### src/rtl/seq_gen_param_pkg.sv
// Shared types and helpers for the parametrised sequence generator.
package seq_gen_pkg;

  typedef enum logic [1:0] {
    ST_IDLE = 2'd0,
    ST_RUN  = 2'd1,
    ST_DONE = 2'd2
  } state_e;

  localparam int DFLT_N = 8;

  // Power-on table contents; entries past the first eight read as zero.
  function automatic logic [7:0] dflt_word(input int i);
    case (i)
      0:       return 8'hAF;
      1:       return 8'hBC;
      2:       return 8'hE2;
      3:       return 8'h78;
      4:       return 8'hFF;
      5:       return 8'hE2;
      6:       return 8'h0B;
      7:       return 8'h8D;
      default: return 8'h00;
    endcase
  endfunction

  // A zero or oversize length means "play the whole table".
  function automatic int clamp_len(input int cfg, input int depth);
    return (cfg <= 0 || cfg > depth) ? depth : cfg;
  endfunction

endpackage

### src/rtl/seq_gen_param_if.sv
// Valid/ready word stream between the generator and its consumer.
interface seq_gen_param_if #(parameter int DATA_W = 8);
  logic [DATA_W-1:0] data;
  logic              data_valid;
  logic              data_ready;

  modport master (output data, output data_valid, input data_ready);
  modport slave  (input data, input data_valid, output data_ready);
endinterface

### src/rtl/seq_gen_param_table.sv
// Sequence table: register file that resets to the package defaults.
module seq_table import seq_gen_pkg::*; #(
  parameter int DATA_W = 8,
  parameter int DEPTH  = 8,
  parameter int ADDR_W = $clog2(DEPTH)
) (
  input  logic              clk,
  input  logic              rst_n,
  input  logic              we,
  input  logic [ADDR_W-1:0] waddr,
  input  logic [DATA_W-1:0] wdata,
  input  logic [ADDR_W-1:0] raddr,
  output logic [DATA_W-1:0] rdata
);
  logic [DEPTH-1:0][DATA_W-1:0] mem_q;

  always_ff @(posedge clk or negedge rst_n) begin
    if (!rst_n) begin
      for (int i = 0; i < DEPTH; i++) mem_q[i] <= DATA_W'(dflt_word(i));
    end else begin
      for (int i = 0; i < DEPTH; i++)
        if (we && waddr == ADDR_W'(i)) mem_q[i] <= wdata;
    end
  end

  assign rdata = mem_q[raddr];
endmodule

### src/rtl/seq_gen_param.sv
// Replays the programmable table as a valid/ready stream, one-shot or looped.
module seq_gen_param import seq_gen_pkg::*; #(
  parameter int DATA_W = 8,
  parameter int DEPTH  = 8,
  parameter int ADDR_W = $clog2(DEPTH),
  parameter int LEN_W  = $clog2(DEPTH+1)
) (
  input  logic              clk,
  input  logic              reset_n,
  input  logic              start,
  input  logic              stop,
  input  logic              enable,
  input  logic              loop_mode,
  input  logic [LEN_W-1:0]  len_cfg,
  input  logic              wr_en,
  input  logic [ADDR_W-1:0] wr_addr,
  input  logic [DATA_W-1:0] wr_data,
  seq_gen_param_if.master   st,
  output logic              busy,
  output logic              done,
  output logic              wrap,
  output logic              wr_err
);
  state_e            state_q, state_d;
  logic [ADDR_W-1:0] idx_q, idx_d;
  logic [LEN_W-1:0]  len_q, len_d;
  logic              loop_q, loop_d;
  logic [DATA_W-1:0] data_q, data_d;
  logic              dv_q, dv_d;
  logic              wrap_q, wrap_d;
  logic              werr_q, werr_d;

  logic              xfer, last, addr_ok, tbl_we;
  logic [ADDR_W-1:0] nxt_idx, rd_addr;
  logic [DATA_W-1:0] rd_data;

  assign xfer    = dv_q && st.data_ready;
  assign last    = LEN_W'(idx_q) == len_q - LEN_W'(1);
  assign nxt_idx = last ? '0 : idx_q + ADDR_W'(1);
  // A presented word always reads ahead to the index it will advance to.
  assign rd_addr = dv_q ? nxt_idx : idx_q;
  assign addr_ok = int'(wr_addr) < DEPTH;
  assign tbl_we  = wr_en && addr_ok && state_q == ST_IDLE;

  seq_table #(.DATA_W(DATA_W), .DEPTH(DEPTH), .ADDR_W(ADDR_W)) u_tbl (
    .clk   (clk),
    .rst_n (reset_n),
    .we    (tbl_we),
    .waddr (wr_addr),
    .wdata (wr_data),
    .raddr (rd_addr),
    .rdata (rd_data)
  );

  always_comb begin
    state_d = state_q;
    idx_d   = idx_q;
    len_d   = len_q;
    loop_d  = loop_q;
    data_d  = data_q;
    dv_d    = dv_q;
    wrap_d  = 1'b0;
    werr_d  = wr_en && !tbl_we;
    case (state_q)
      ST_IDLE: if (start) begin
        state_d = ST_RUN;
        idx_d   = '0;
        loop_d  = loop_mode;
        len_d   = LEN_W'(clamp_len(int'(len_cfg), DEPTH));
        dv_d    = 1'b0;
      end
      ST_RUN: begin
        if (stop) begin
          dv_d    = 1'b0;
          state_d = ST_IDLE;
        end else if (xfer && last && !loop_q) begin
          dv_d    = 1'b0;
          state_d = ST_DONE;
        end else if (xfer || !dv_q) begin
          if (xfer) begin
            idx_d  = nxt_idx;
            wrap_d = last;
          end
          dv_d = enable;
          if (enable) data_d = rd_data;
        end
      end
      ST_DONE: state_d = ST_IDLE;
      default: state_d = ST_IDLE;
    endcase
  end

  always_ff @(posedge clk or negedge reset_n) begin
    if (!reset_n) begin
      state_q <= ST_IDLE;
      idx_q   <= '0;
      len_q   <= '0;
      loop_q  <= 1'b0;
      data_q  <= '0;
      dv_q    <= 1'b0;
      wrap_q  <= 1'b0;
      werr_q  <= 1'b0;
    end else begin
      state_q <= state_d;
      idx_q   <= idx_d;
      len_q   <= len_d;
      loop_q  <= loop_d;
      data_q  <= data_d;
      dv_q    <= dv_d;
      wrap_q  <= wrap_d;
      werr_q  <= werr_d;
    end
  end

  assign st.data       = data_q;
  assign st.data_valid = dv_q;
  assign busy          = state_q == ST_RUN;
  assign done          = state_q == ST_DONE;
  assign wrap          = wrap_q;
  assign wr_err        = werr_q;
endmodule

### src/flat_wrapper.sv
// flat-port wrapper written by rule: the top's interface ports become plain ports
module seq_gen_param_flat import seq_gen_pkg::*;
#(
  parameter int DATA_W = 8,
  parameter int DEPTH  = 8,
  parameter int ADDR_W = $clog2(DEPTH),
  parameter int LEN_W  = $clog2(DEPTH+1)
)
  (clk, reset_n, start, stop, enable, loop_mode, len_cfg, wr_en, wr_addr, wr_data, busy, done, wrap, wr_err, st_data, st_data_valid, st_data_ready);
  seq_gen_param_if #(.DATA_W(DATA_W)) st_i ();
  input  logic clk;
  input  logic reset_n;
  input  logic start;
  input  logic stop;
  input  logic enable;
  input  logic loop_mode;
  input  logic [LEN_W-1:0] len_cfg;
  input  logic wr_en;
  input  logic [ADDR_W-1:0] wr_addr;
  input  logic [DATA_W-1:0] wr_data;
  output logic busy;
  output logic done;
  output logic wrap;
  output logic wr_err;
  output wire logic [$bits(st_i.data)-1:0] st_data;
  output wire logic [$bits(st_i.data_valid)-1:0] st_data_valid;
  input wire logic [$bits(st_i.data_ready)-1:0] st_data_ready;
  assign st_data = st_i.data;
  assign st_data_valid = st_i.data_valid;
  assign st_i.data_ready = st_data_ready;
  seq_gen_param #(.DATA_W(DATA_W), .DEPTH(DEPTH), .ADDR_W(ADDR_W), .LEN_W(LEN_W)) u_core (.clk(clk), .reset_n(reset_n), .start(start), .stop(stop), .enable(enable), .loop_mode(loop_mode), .len_cfg(len_cfg), .wr_en(wr_en), .wr_addr(wr_addr), .wr_data(wr_data), .st(st_i), .busy(busy), .done(done), .wrap(wrap), .wr_err(wr_err));
endmodule
### config.mk
export PLATFORM = asap7
export DESIGN_NAME = seq_gen_param_flat
export DESIGN_NICKNAME = d
export VERILOG_FILES = /design/src/rtl/seq_gen_param_pkg.sv /design/src/rtl/seq_gen_param_if.sv /design/src/rtl/seq_gen_param_table.sv /design/src/rtl/seq_gen_param.sv /design/src/flat_wrapper.sv
export SDC_FILE = /design/constraint.sdc
export NUM_CORES = 1
export LEC_CHECK = 0
export BUFFER_PORTS_ARGS = -buffer_cell BUFx2_ASAP7_75t_R
export CAP_MARGIN = 20
export CORE_UTILIZATION = 55
export CORNER = BC
export DETAILED_ROUTE_END_ITERATION = 8
export GPL_TIMING_DRIVEN = 0
export HOLD_SLACK_MARGIN = 6.0
export PLACE_DENSITY = 0.75
export RECOVER_POWER = 50
export SLEW_MARGIN = 20
export SYNTH_ARGS = -nofsm -noshare
export SYNTH_HDL_FRONTEND = slang
export SYNTH_SLANG_ARGS = --single-unit
### constraint.sdc
# times in ps, capacitances in fF
create_clock -name clk -period 290 [get_ports clk]
set_input_delay 0 -clock clk [delete_from_list [all_inputs] [get_ports clk]]
set_output_delay 0 -clock clk [all_outputs]
set_load 2 [all_outputs]
==> impl_metrics.csv, run 1 <==
group,metric,value,unit
yosys,synth_seq_cells,85,
routing,post_drt_wl_per_cell,2.11,um
yosys,postSynthCellCount,507,
worst_setup_path,cp_slowest_cell,"DFFASRHQNx1",
clocking,cts_made_buffers,9,
worst_setup_path,start_kind,"register",
clocking,cts_buffer_depth,2,
yosys,yosys.area_share.simple,0.221,
worst_setup_path,cp-startpoint,"u_core.idx_q[2]",
final_layout,final_cells,801,
final_layout,drive_gt1_frac,0.302,
worst_setup_path,crit_family,"compound AO/OA/AOI/OAI gates",
pwr,power,1.91,mW
yosys,yosys-top-cells-area,"DFFASRHQNx1 (46%), AO21x1 (7.3%), NOR2x1 (7.2%)",
routing,via_per_inst,7.08,
routing,drt_first_pass_iters,4,
yosys,synth.most_common_cell,"DFFASRHQNx1",
clocking,cts.sinks,85,
clocking,cts.clk_slew.worst_paths,19,ps
worst_setup_path,path_common_cell,"OA211x2",
place,place_hpwl,1180,um
worst_setup_path,crit_chain,"INVx1 > AND3x1 > OA211x2 > OA21x2 > AO21x1 > BUFx3 > NOR2x1 > OA211x2 > OR3x1",
yosys,syn_area_per_cell,0.139,um^2
yosys,synth_top_area_cell,"DFFASRHQNx1",
yosys,synth_compound_gate_area_share,0.239,
worst_setup_path,crit-reg2reg-launch,"u_core.idx_q[2]",
clocking,htree_levels,3,
worst_setup_path,crit_fanout,10,
clocking,cts_root_buffer,"BUFx4",
grt,overflow,0,
yosys,ys_top_cells_by_count,"DFFASRHQNx1 (85), AO21x1 (59), NOR2x1 (58)",
yosys,yosysUniqueCellTypes,30,
pwr,ir_worst_vdd,10800,uV
grt,grt_usage,0.117,
worst_setup_path,crit_type,"register to register",
worst_setup_path,crit_buf_inv,2,
sta,hold_violations,0,
sta,post-route-period-util,0.958,
yosys,synthAdderAreaFrac,0.00187,
sta,tns,0,ps
sta,rsz0062_at_grt,"no",
floorplanning,die_h,13.3,um
worst_setup_path,cp.depth,9,
final_layout,antennaDiodeCount,0,
sta,fin_crit,278,ps
sta,setup_viol,0,
floorplanning,start_util,0.565,
worst_setup_path,cp-endpoint,"u_core.st.data[2]",
worst_setup_path,r2r_cells,9,
yosys,synth_xor_area_frac,0.00498,
place,place_congestion,0.617,
final_layout,utilization,0.693,
sta,tightest_slew,173,ps
clocking,cts_tree,"done",
floorplanning,dieArea,177,um^2
yosys,synth_comb_area_leader,"compound AO/OA/AOI/OAI gates",
routing,vias,5669,
place,port_buffers,35,
sta,drv_slew,0,
worst_setup_path,cp-end-kind,"register",
grt,grt_max_degree,42,
floorplanning,core,124,um^2
pwr,p_leak,42.2,nW
sta,slew_headroom,0.458,
routing,drt_wl_total,1690,um
status,status,"finished, final reports clean",
sta,clock.fmax,3600,MHz
pwr,pwr_density_cell,22200,nW/um^2
worst_setup_path,rrSetupSlack,12,ps
worst_setup_path,slowest_delay,63,ps
yosys,ys_seq_area_frac,0.459,
min_path,min-delay-path-class,"input pin to async pin",
yosys,dominantRegCellSynth,"DFFASRHQNx1",
sta,hold_slack,5.88,ps
floorplanning,num_rows,41,
routing,ant_nets,0,
yosys,ys_warn_count,1,
routing,drc,0,
sta,clock_skew,2.93,ps
yosys,yosys.area.top_type_share,0.459,
worst_setup_path,arrival,324,ps
final_layout,areaGrowthSynthToFinish,22.7,%
worst_setup_path,worstPathRequired,336,ps
final_layout,fin_nets,739,
floorplanning,die_w,13.3,um
yosys,netlist_area,70.2,um^2
place,dp.cells,710,
yosys,synthArstFlopShare,1.00,
routing,drtIter0Drc,173,
grt,grt_pass1_wl,2590,um
floorplanning,ios,36,
grt,grt_pass1_vias,4878,
run,maxCapViolations,0,
clocking,clkLatencyLatePin,48,ps
worst_setup_path,r2r_end,"u_core.st.data[2]",
==> power by group <==
| part | internal [mW] | total (mW) | switching [mW] |
|---|---|---|---|
| Clock | 0.123 | 0.267 | 0.143 |
| Combinational | 0.467 | 0.928 | 0.461 |
| Sequential | 0.594 | 0.720 | 0.126 |
==> repair_timing <==
action,CTS,global route
endpoints found under the setup margin,0,0
hold buffers,77,0
endpoints found under the hold margin,161,0
setup buffers,0,0
resized for setup,0,0
==> layout by cell type (no fill, tap or decap), types with 5 or more instances in the layout <==
cell type / n
OA21x2: 27
AND4x1: 7
OA211x2: 13
OR4x1: 6
OR3x1: 21
DFFASRHQNx1: 85
INVx1: 57
BUFx4: 9
AOI21x1: 9
AOI22x1: 5
AND2x2: 6
NOR2x1: 58
TIEHIx1: 85
AO32x1: 5
AO221x1: 16
AO21x1: 59
BUFx2: 141
NAND2x1: 35
AND3x1: 29
OR2x2: 9
OAI21x1: 16
==> worst min-delay path: cells and delay by family <==
family,cells,cell delay (ps)
buffers and inverters,6,78
==> sequential cells by signal, indices dropped and copies added, names as in the netlist <==
name                  cells
u_core.idx_q              3
u_core.state_q            2
u_core.u_tbl.mem_q       64
u_core.wrap               1
u_core.wr_err             1
u_core.loop_q             1
u_core.len_q              4
u_core.st.data            8
u_core.st.data_valid      1
==> layout make-up <==
class                           instances  area (um^2)
Tap cell                               82         2.39
Fill cell                             673         38.2
Tie cell                               85         3.72
Sequential cell                        85         32.2
Multi-Input combinational cell        332         32.8
Inverter                               57         2.49
Clock inverter                          1       0.0729
Buffer                                 32         2.64
Timing Repair Buffer                  114         8.31
Clock buffer                           13         1.47
==> logic make-up (layout without fill, tap and decap cells) <==
family	Yosys count	in the layout
compound gates	155	155
xor+xnor	2	2
fa+ha+maj	1	1
buf+inv	89	217
flops	85	85
other cells	1	85
simple gates	174	174
==> metal layers <==
layer / global-route usage / wire, um / vias up
M4: 0.0215 / 208 / 43
M2: 0.290 / 590 / 3105
M6: 0 / 1 / 0
M3: 0.231 / 840 / 453
M5: 0.0343 / 48 / 2
M1: - / - / 2066
M7: 0 / 0 / -
==> through the flow <==
stage	area, um^2	setup WS, ps
after CTS	86.7	16.3
after global routing	86.2	8.77
after detailed placement	79.5	17.9
after floorplan	73.9	37.0
after global placement	78.8	20.5
final	86.2	12.1
==> how the worst min path moves through the flow <==
stage / from / cells past startpoint / slack (ps) / to
2_1_floorplan: reset_n / 0 / -26 / u_core.u_tbl.mem_q[0]
3_3_place_gp: loop_mode / 2 / 15 / u_core.loop_q
3_5_place_dp: reset_n / 1 / 4 / u_core.loop_q
4_1_cts: reset_n / 6 / 8 / u_core.loop_q
5_1_grt: reset_n / 6 / 7 / u_core.loop_q
6_report: reset_n / 6 / 6 / u_core.loop_q
No activity file was read; power rests on OpenSTA's default activity.
==> run 2, diff against run 1 <==
--- a/config.mk
+++ b/config.mk
@@ -7,12 +7,11 @@
 export LEC_CHECK = 0
 export BUFFER_PORTS_ARGS = -buffer_cell BUFx2_ASAP7_75t_R
 export CAP_MARGIN = 20
-export CORE_UTILIZATION = 55
+export CORE_UTILIZATION = 40
 export CORNER = BC
 export DETAILED_ROUTE_END_ITERATION = 8
 export GPL_TIMING_DRIVEN = 0
 export HOLD_SLACK_MARGIN = 6.0
-export PLACE_DENSITY = 0.75
 export RECOVER_POWER = 50
 export SLEW_MARGIN = 20
 export SYNTH_ARGS = -nofsm -noshare
==> impl_metrics.csv, run 2 (synthesized netlist as in run 1, its figures left out) <==
group,metric,value,unit
sta,post-route-period-util,0.972,
grt,overflow,0,
routing,drt_first_pass_iters,4,
worst_setup_path,start_kind,"register",
sta,setup_viol,0,
pwr,pwr_density_cell,22200,nW/um^2
floorplanning,start_util,0.411,
routing,via_per_inst,6.88,
final_layout,drive_gt1_frac,0.306,
place,placed_area,79.9,um^2
sta,fin_crit,282,ps
routing,ant_nets,0,
floorplanning,num_rows,48,
sta,rsz0062_at_grt,"no",
clocking,clkLatencyLatePin,50,ps
clocking,htree_levels,3,
clocking,cts_root_buffer,"BUFx4",
routing,vias,5632,
floorplanning,dieArea,233,um^2
clocking,post-cts-setup-buffer-count,0,
routing,wl_m4,183,um
clocking,cts.sinks,85,
floorplanning,die_w,15.3,um
run,maxCapViolations,0,
worst_setup_path,arrival,328,ps
grt,grt_max_degree,42,
clocking,cts_made_buffers,9,
final_layout,fill_cells,964,
grt,grt_pass1_wl,2730,um
final_layout,final_common_cell,"BUFx2",
routing,drt_wl_total,1760,um
sta,hold_slack,9.21,ps
grt,grt_usage,0.0949,
final_layout,largest_reg_flops,64,
worst_setup_path,crit_fanout,10,
pwr,ir_worst_vdd,4700,uV
sta,clock_skew,3.42,ps
worst_setup_path,r2r_cells,9,
sta,drv_slew,0,
floorplanning,ios,36,
routing,drc,0,
routing,drtIter0Drc,177,
clocking,cts.clk_slew.worst_paths,21,ps
worst_setup_path,worstPathRequired,336,ps
status,status,"finished, final reports clean",
final_layout,utilization,0.509,
min_path,whs_path_depth,6,
clocking,cts_buffer_depth,2,
sta,clock.fmax,3550,MHz
final_layout,antennaDiodeCount,0,
clocking,ctsResizeCount,0,
grt,grt_pass1_vias,5050,
routing,post_drt_wl_per_cell,2.15,um
clocking,cts_tree,"done",
final_layout,areaGrowthSynthToFinish,23.6,%
sta,tightest_slew,175,ps
place,port_buffers,35,
final_layout,layout_common_cells,"BUFx2 (141), DFFASRHQNx1 (85), TIEHIx1 (85), AO21x1 (59), NOR2x1 (58)",
final_layout,fin_nets,741,
worst_setup_path,cp-end-kind,"register",
sta,slew_headroom,0.454,
final_layout,final_area,86.8,um^2
sta,hold_violations,0,
pwr,power,1.93,mW
place,place_hpwl,1260,um
floorplanning,die_h,15.3,um
pwr,p_leak,42.4,nW
sta,tns,0,ps
routing,wl_m2,669,um
place,place_congestion,0.577,
final_layout,largest-register,"u_core.u_tbl.mem_q",
routing,m3_length,866,um
floorplanning,core,171,um^2
worst_setup_path,crit_type,"register to register",
min_path,min-delay-path-class,"input pin to register",
[run 2: critical path, stage by stage (launching register included)]
cell         delay, ps
DFFASRHQNx1         64
INVx1               23
AND3x1              20
OA211x2             24
OA21x2              20
BUFx6f              16
OAI22x1             12
AND4x1              30
OA211x2             39
AO221x1             24
[run 2: layout make-up]
class | instances | area, um^2 | area share
inverter | 57 | 2.49 | 0.0287
multi-input combinational | 332 | 32.8 | 0.378
tap | 96 | 2.80 | 0.0322
clock inverter | 6 | 0.525 | 0.00604
buffer | 32 | 2.64 | 0.0304
clock buffer | 10 | 1.15 | 0.0133
tie | 85 | 3.72 | 0.0428
timing repair buffer | 116 | 8.46 | 0.0974
sequential | 85 | 32.2 | 0.371
[run 2: routing by layer]
layer,share of wire,global-route usage,up-vias
M6,0,0,0
M2,0.38,0.232,3178
M7,0,0,-
M5,0.021,0.0243,0
M3,0.49,0.188,346
M4,0.10,0.0189,36
M1,-,-,2072
[run 2: power breakdown]
| part | total, mW | switching, mW | internal, mW |
|---|---|---|---|
| combinational | 0.931 | 0.462 | 0.469 |
| clock | 0.282 | 0.170 | 0.111 |
| sequential | 0.716 | 0.124 | 0.593 |
[run 2: per-stage QoR]
stage                     cells  setup slack [ps]
final                       819              8.01
after global routing        819              1.02
after CTS                   819              10.0
after detailed placement    724              13.6
after global placement      722              15.6
after floorplan             591              37.0
[run 2: final timing paths]
check,startpoint,endpoint,slack [ps]
max reg2reg,u_core.idx_q[2],u_core.st.data[3],8
max,u_core.idx_q[2],u_core.st.data[3],8
max in group asynchronous,reset_n,u_core.u_tbl.mem_q[39],68
min reg2reg,u_core.u_tbl.mem_q[21],u_core.u_tbl.mem_q[21],48
min in group asynchronous,reset_n,u_core.st.data[3],10
min,loop_mode,u_core.loop_q,9
[run 2: repair_timing]
item | 4_1_cts | 5_1_grt
setup endpoints to repair | 0 | 0
hold buffers | 79 | 0
hold endpoints to repair | 128 | 0
==> run 3, diff against run 2 <==
--- a/config.mk
+++ b/config.mk
@@ -13,6 +13,7 @@
 export GPL_TIMING_DRIVEN = 0
 export HOLD_SLACK_MARGIN = 6.0
 export RECOVER_POWER = 50
+export SETUP_SLACK_MARGIN = 40.0
 export SLEW_MARGIN = 20
 export SYNTH_ARGS = -nofsm -noshare
 export SYNTH_HDL_FRONTEND = slang
==> impl_metrics.csv, run 3 (synthesized netlist as in run 1, its figures left out) <==
group,metric,value,unit
clocking,cts.sinks,85,
grt,grt_max_degree,44,
worst_setup_path,start_kind,"register",
routing,via_per_inst,6.91,
final_layout,fin_nets,754,
grt,grt_pass1_vias,5204,
status,status,"finished, final reports clean",
routing,drt_wl_total,1770,um
sta,layout_setup_ws,29.9,ps
final_layout,final_area,88.7,um^2
worst_setup_path,rrSetupSlack,30,ps
sta,post-route-period-util,0.897,
clocking,cts_buffer_depth,2,
sta,hold_violations,0,
clocking,cts_tree,"done",
routing,ant_nets,0,
final_layout,final_cells,831,
routing,vias,5741,
pwr,p_leak,44.6,nW
clocking,cts.clk_slew.worst_paths,19,ps
place,place_congestion,0.593,
final_layout,largest-register,"u_core.u_tbl.mem_q",
final_layout,final_common_cell,"BUFx2",
worst_setup_path,worstPathRequired,324,ps
floorplanning,start_util,0.411,
sta,drv_slew,0,
grt,overflow,0,
sta,setup_viol,0,
clocking,cts_root_buffer,"BUFx4",
place,port_buffers,35,
final_layout,antennaDiodeCount,0,
sta,rsz0062_at_grt,"yes",
place,pre_cts_slack,17.7,ps
floorplanning,core,171,um^2
pwr,ir_worst_vdd,4650,uV
worst_setup_path,arrival,295,ps
min_path,min-delay-path-class,"input pin to register",
final_layout,drive_gt1_frac,0.327,
worst_setup_path,crit_fanout,6,
final_layout,utilization,0.519,
routing,drt_first_pass_iters,4,
worst_setup_path,crit_type,"register to register",
floorplanning,die_h,15.3,um
place,place_hpwl,1250,um
place,placed_area,80.0,um^2
final_layout,largest_reg_flops,64,
pwr,pwr_density_cell,22800,nW/um^2
sta,fin_crit,260,ps
run,maxCapViolations,0,
sta,tns,0,ps
clocking,htree_levels,3,
sta,clock_skew,3.03,ps
floorplanning,die_w,15.3,um
sta,clock.fmax,3850,MHz
routing,post_drt_wl_per_cell,2.13,um
clocking,cts_made_buffers,9,
routing,drtIter0Drc,162,
final_layout,fill_cells,943,
floorplanning,ios,36,
place,dp.cells,724,
grt,grt_pass1_wl,2760,um
clocking,clkLatencyLatePin,48,ps
routing,m3_length,860,um
final_layout,layout_common_cells,"BUFx2 (138), DFFASRHQNx1 (85), TIEHIx1 (85), AO21x1 (59), NOR2x1 (57)",
sta,slew_headroom,0.421,
worst_setup_path,cp-end-kind,"register",
routing,wl_m4,160,um
routing,wl_m2,703,um
sta,tightest_slew,185,ps
floorplanning,dieArea,233,um^2
floorplanning,num_rows,48,
grt,grt_usage,0.0960,
final_layout,areaGrowthSynthToFinish,26.3,%
routing,drc,0,
[run 3: path summary, 6_finish.rpt]
check | end | startpoint | cells past startpoint
max | u_core.st.data[6] | u_core.idx_q[2] | 10
min reg2reg | u_core.u_tbl.mem_q[21] | u_core.u_tbl.mem_q[21] | 2
min in group asynchronous | u_core.u_tbl.mem_q[13] | reset_n | 7
min | u_core.u_tbl.mem_q[46] | wr_data[6] | 5
max reg2reg | u_core.st.data[6] | u_core.idx_q[2] | 10
max in group asynchronous | u_core.u_tbl.mem_q[47] | reset_n | 7
[run 3: cell type report]
type | count | area (um^2) | area share
plain buffers | 32 | 2.97 | 0.0335
repair buffers | 129 | 9.65 | 0.109
clock inverters | 2 | 0.160 | 0.00181
tie cells | 85 | 3.72 | 0.0419
flip-flops and latches | 85 | 32.2 | 0.363
well taps | 96 | 2.80 | 0.0316
inverters | 57 | 2.54 | 0.0286
clock buffers | 13 | 1.69 | 0.0191
multi-input cells | 332 | 32.9 | 0.371
[run 3: metal layers]
metal  global-route usage  vias to the layer above  part of all wire
M5                 0.0275                        0             0.026
M4                 0.0186                       42             0.090
M6                      0                        0                 0
M2                  0.236                     3211              0.40
M3                  0.188                      391              0.49
M7                      0                        -                 0
M1                      -                     2097                 -
[run 3: critical path, cell delays in order (launching register included)]
cell and delay [ps]:
DFFASRHQNx1 46, BUFx3 19, XNOR2x1 14, OA211x2 29
OR2x2 18, OA221x2 32, BUFx6f 21, AOI22x1 10
AO221x1 17, OA211x2 21, AO221x1 15
[run 3: through the flow]
step	power [mW]	hold slack [ps]
after global routing	2.09	8.86
after CTS	2.00	7.77
after global placement	1.61	15.1
final	2.03	10.9
after floorplan	1.46	-25.8
after detailed placement	1.62	-0.407
[run 3: repair_timing]
item | in CTS | in global routing
gates resized for setup | 9 | 8
endpoints found under the setup margin | 11 | 9
hold buffers | 78 | 0
cloned | 3 | 1
pin swaps | 13 | 7
hold endpoints to repair | 161 | 0
setup buffers | 9 | 1
[run 3: report_power, final]
part | internal [mW] | total [mW] | switching (mW)
clock network | 0.152 | 0.304 | 0.152
logic | 0.524 | 1.01 | 0.482
registers | 0.594 | 0.716 | 0.122
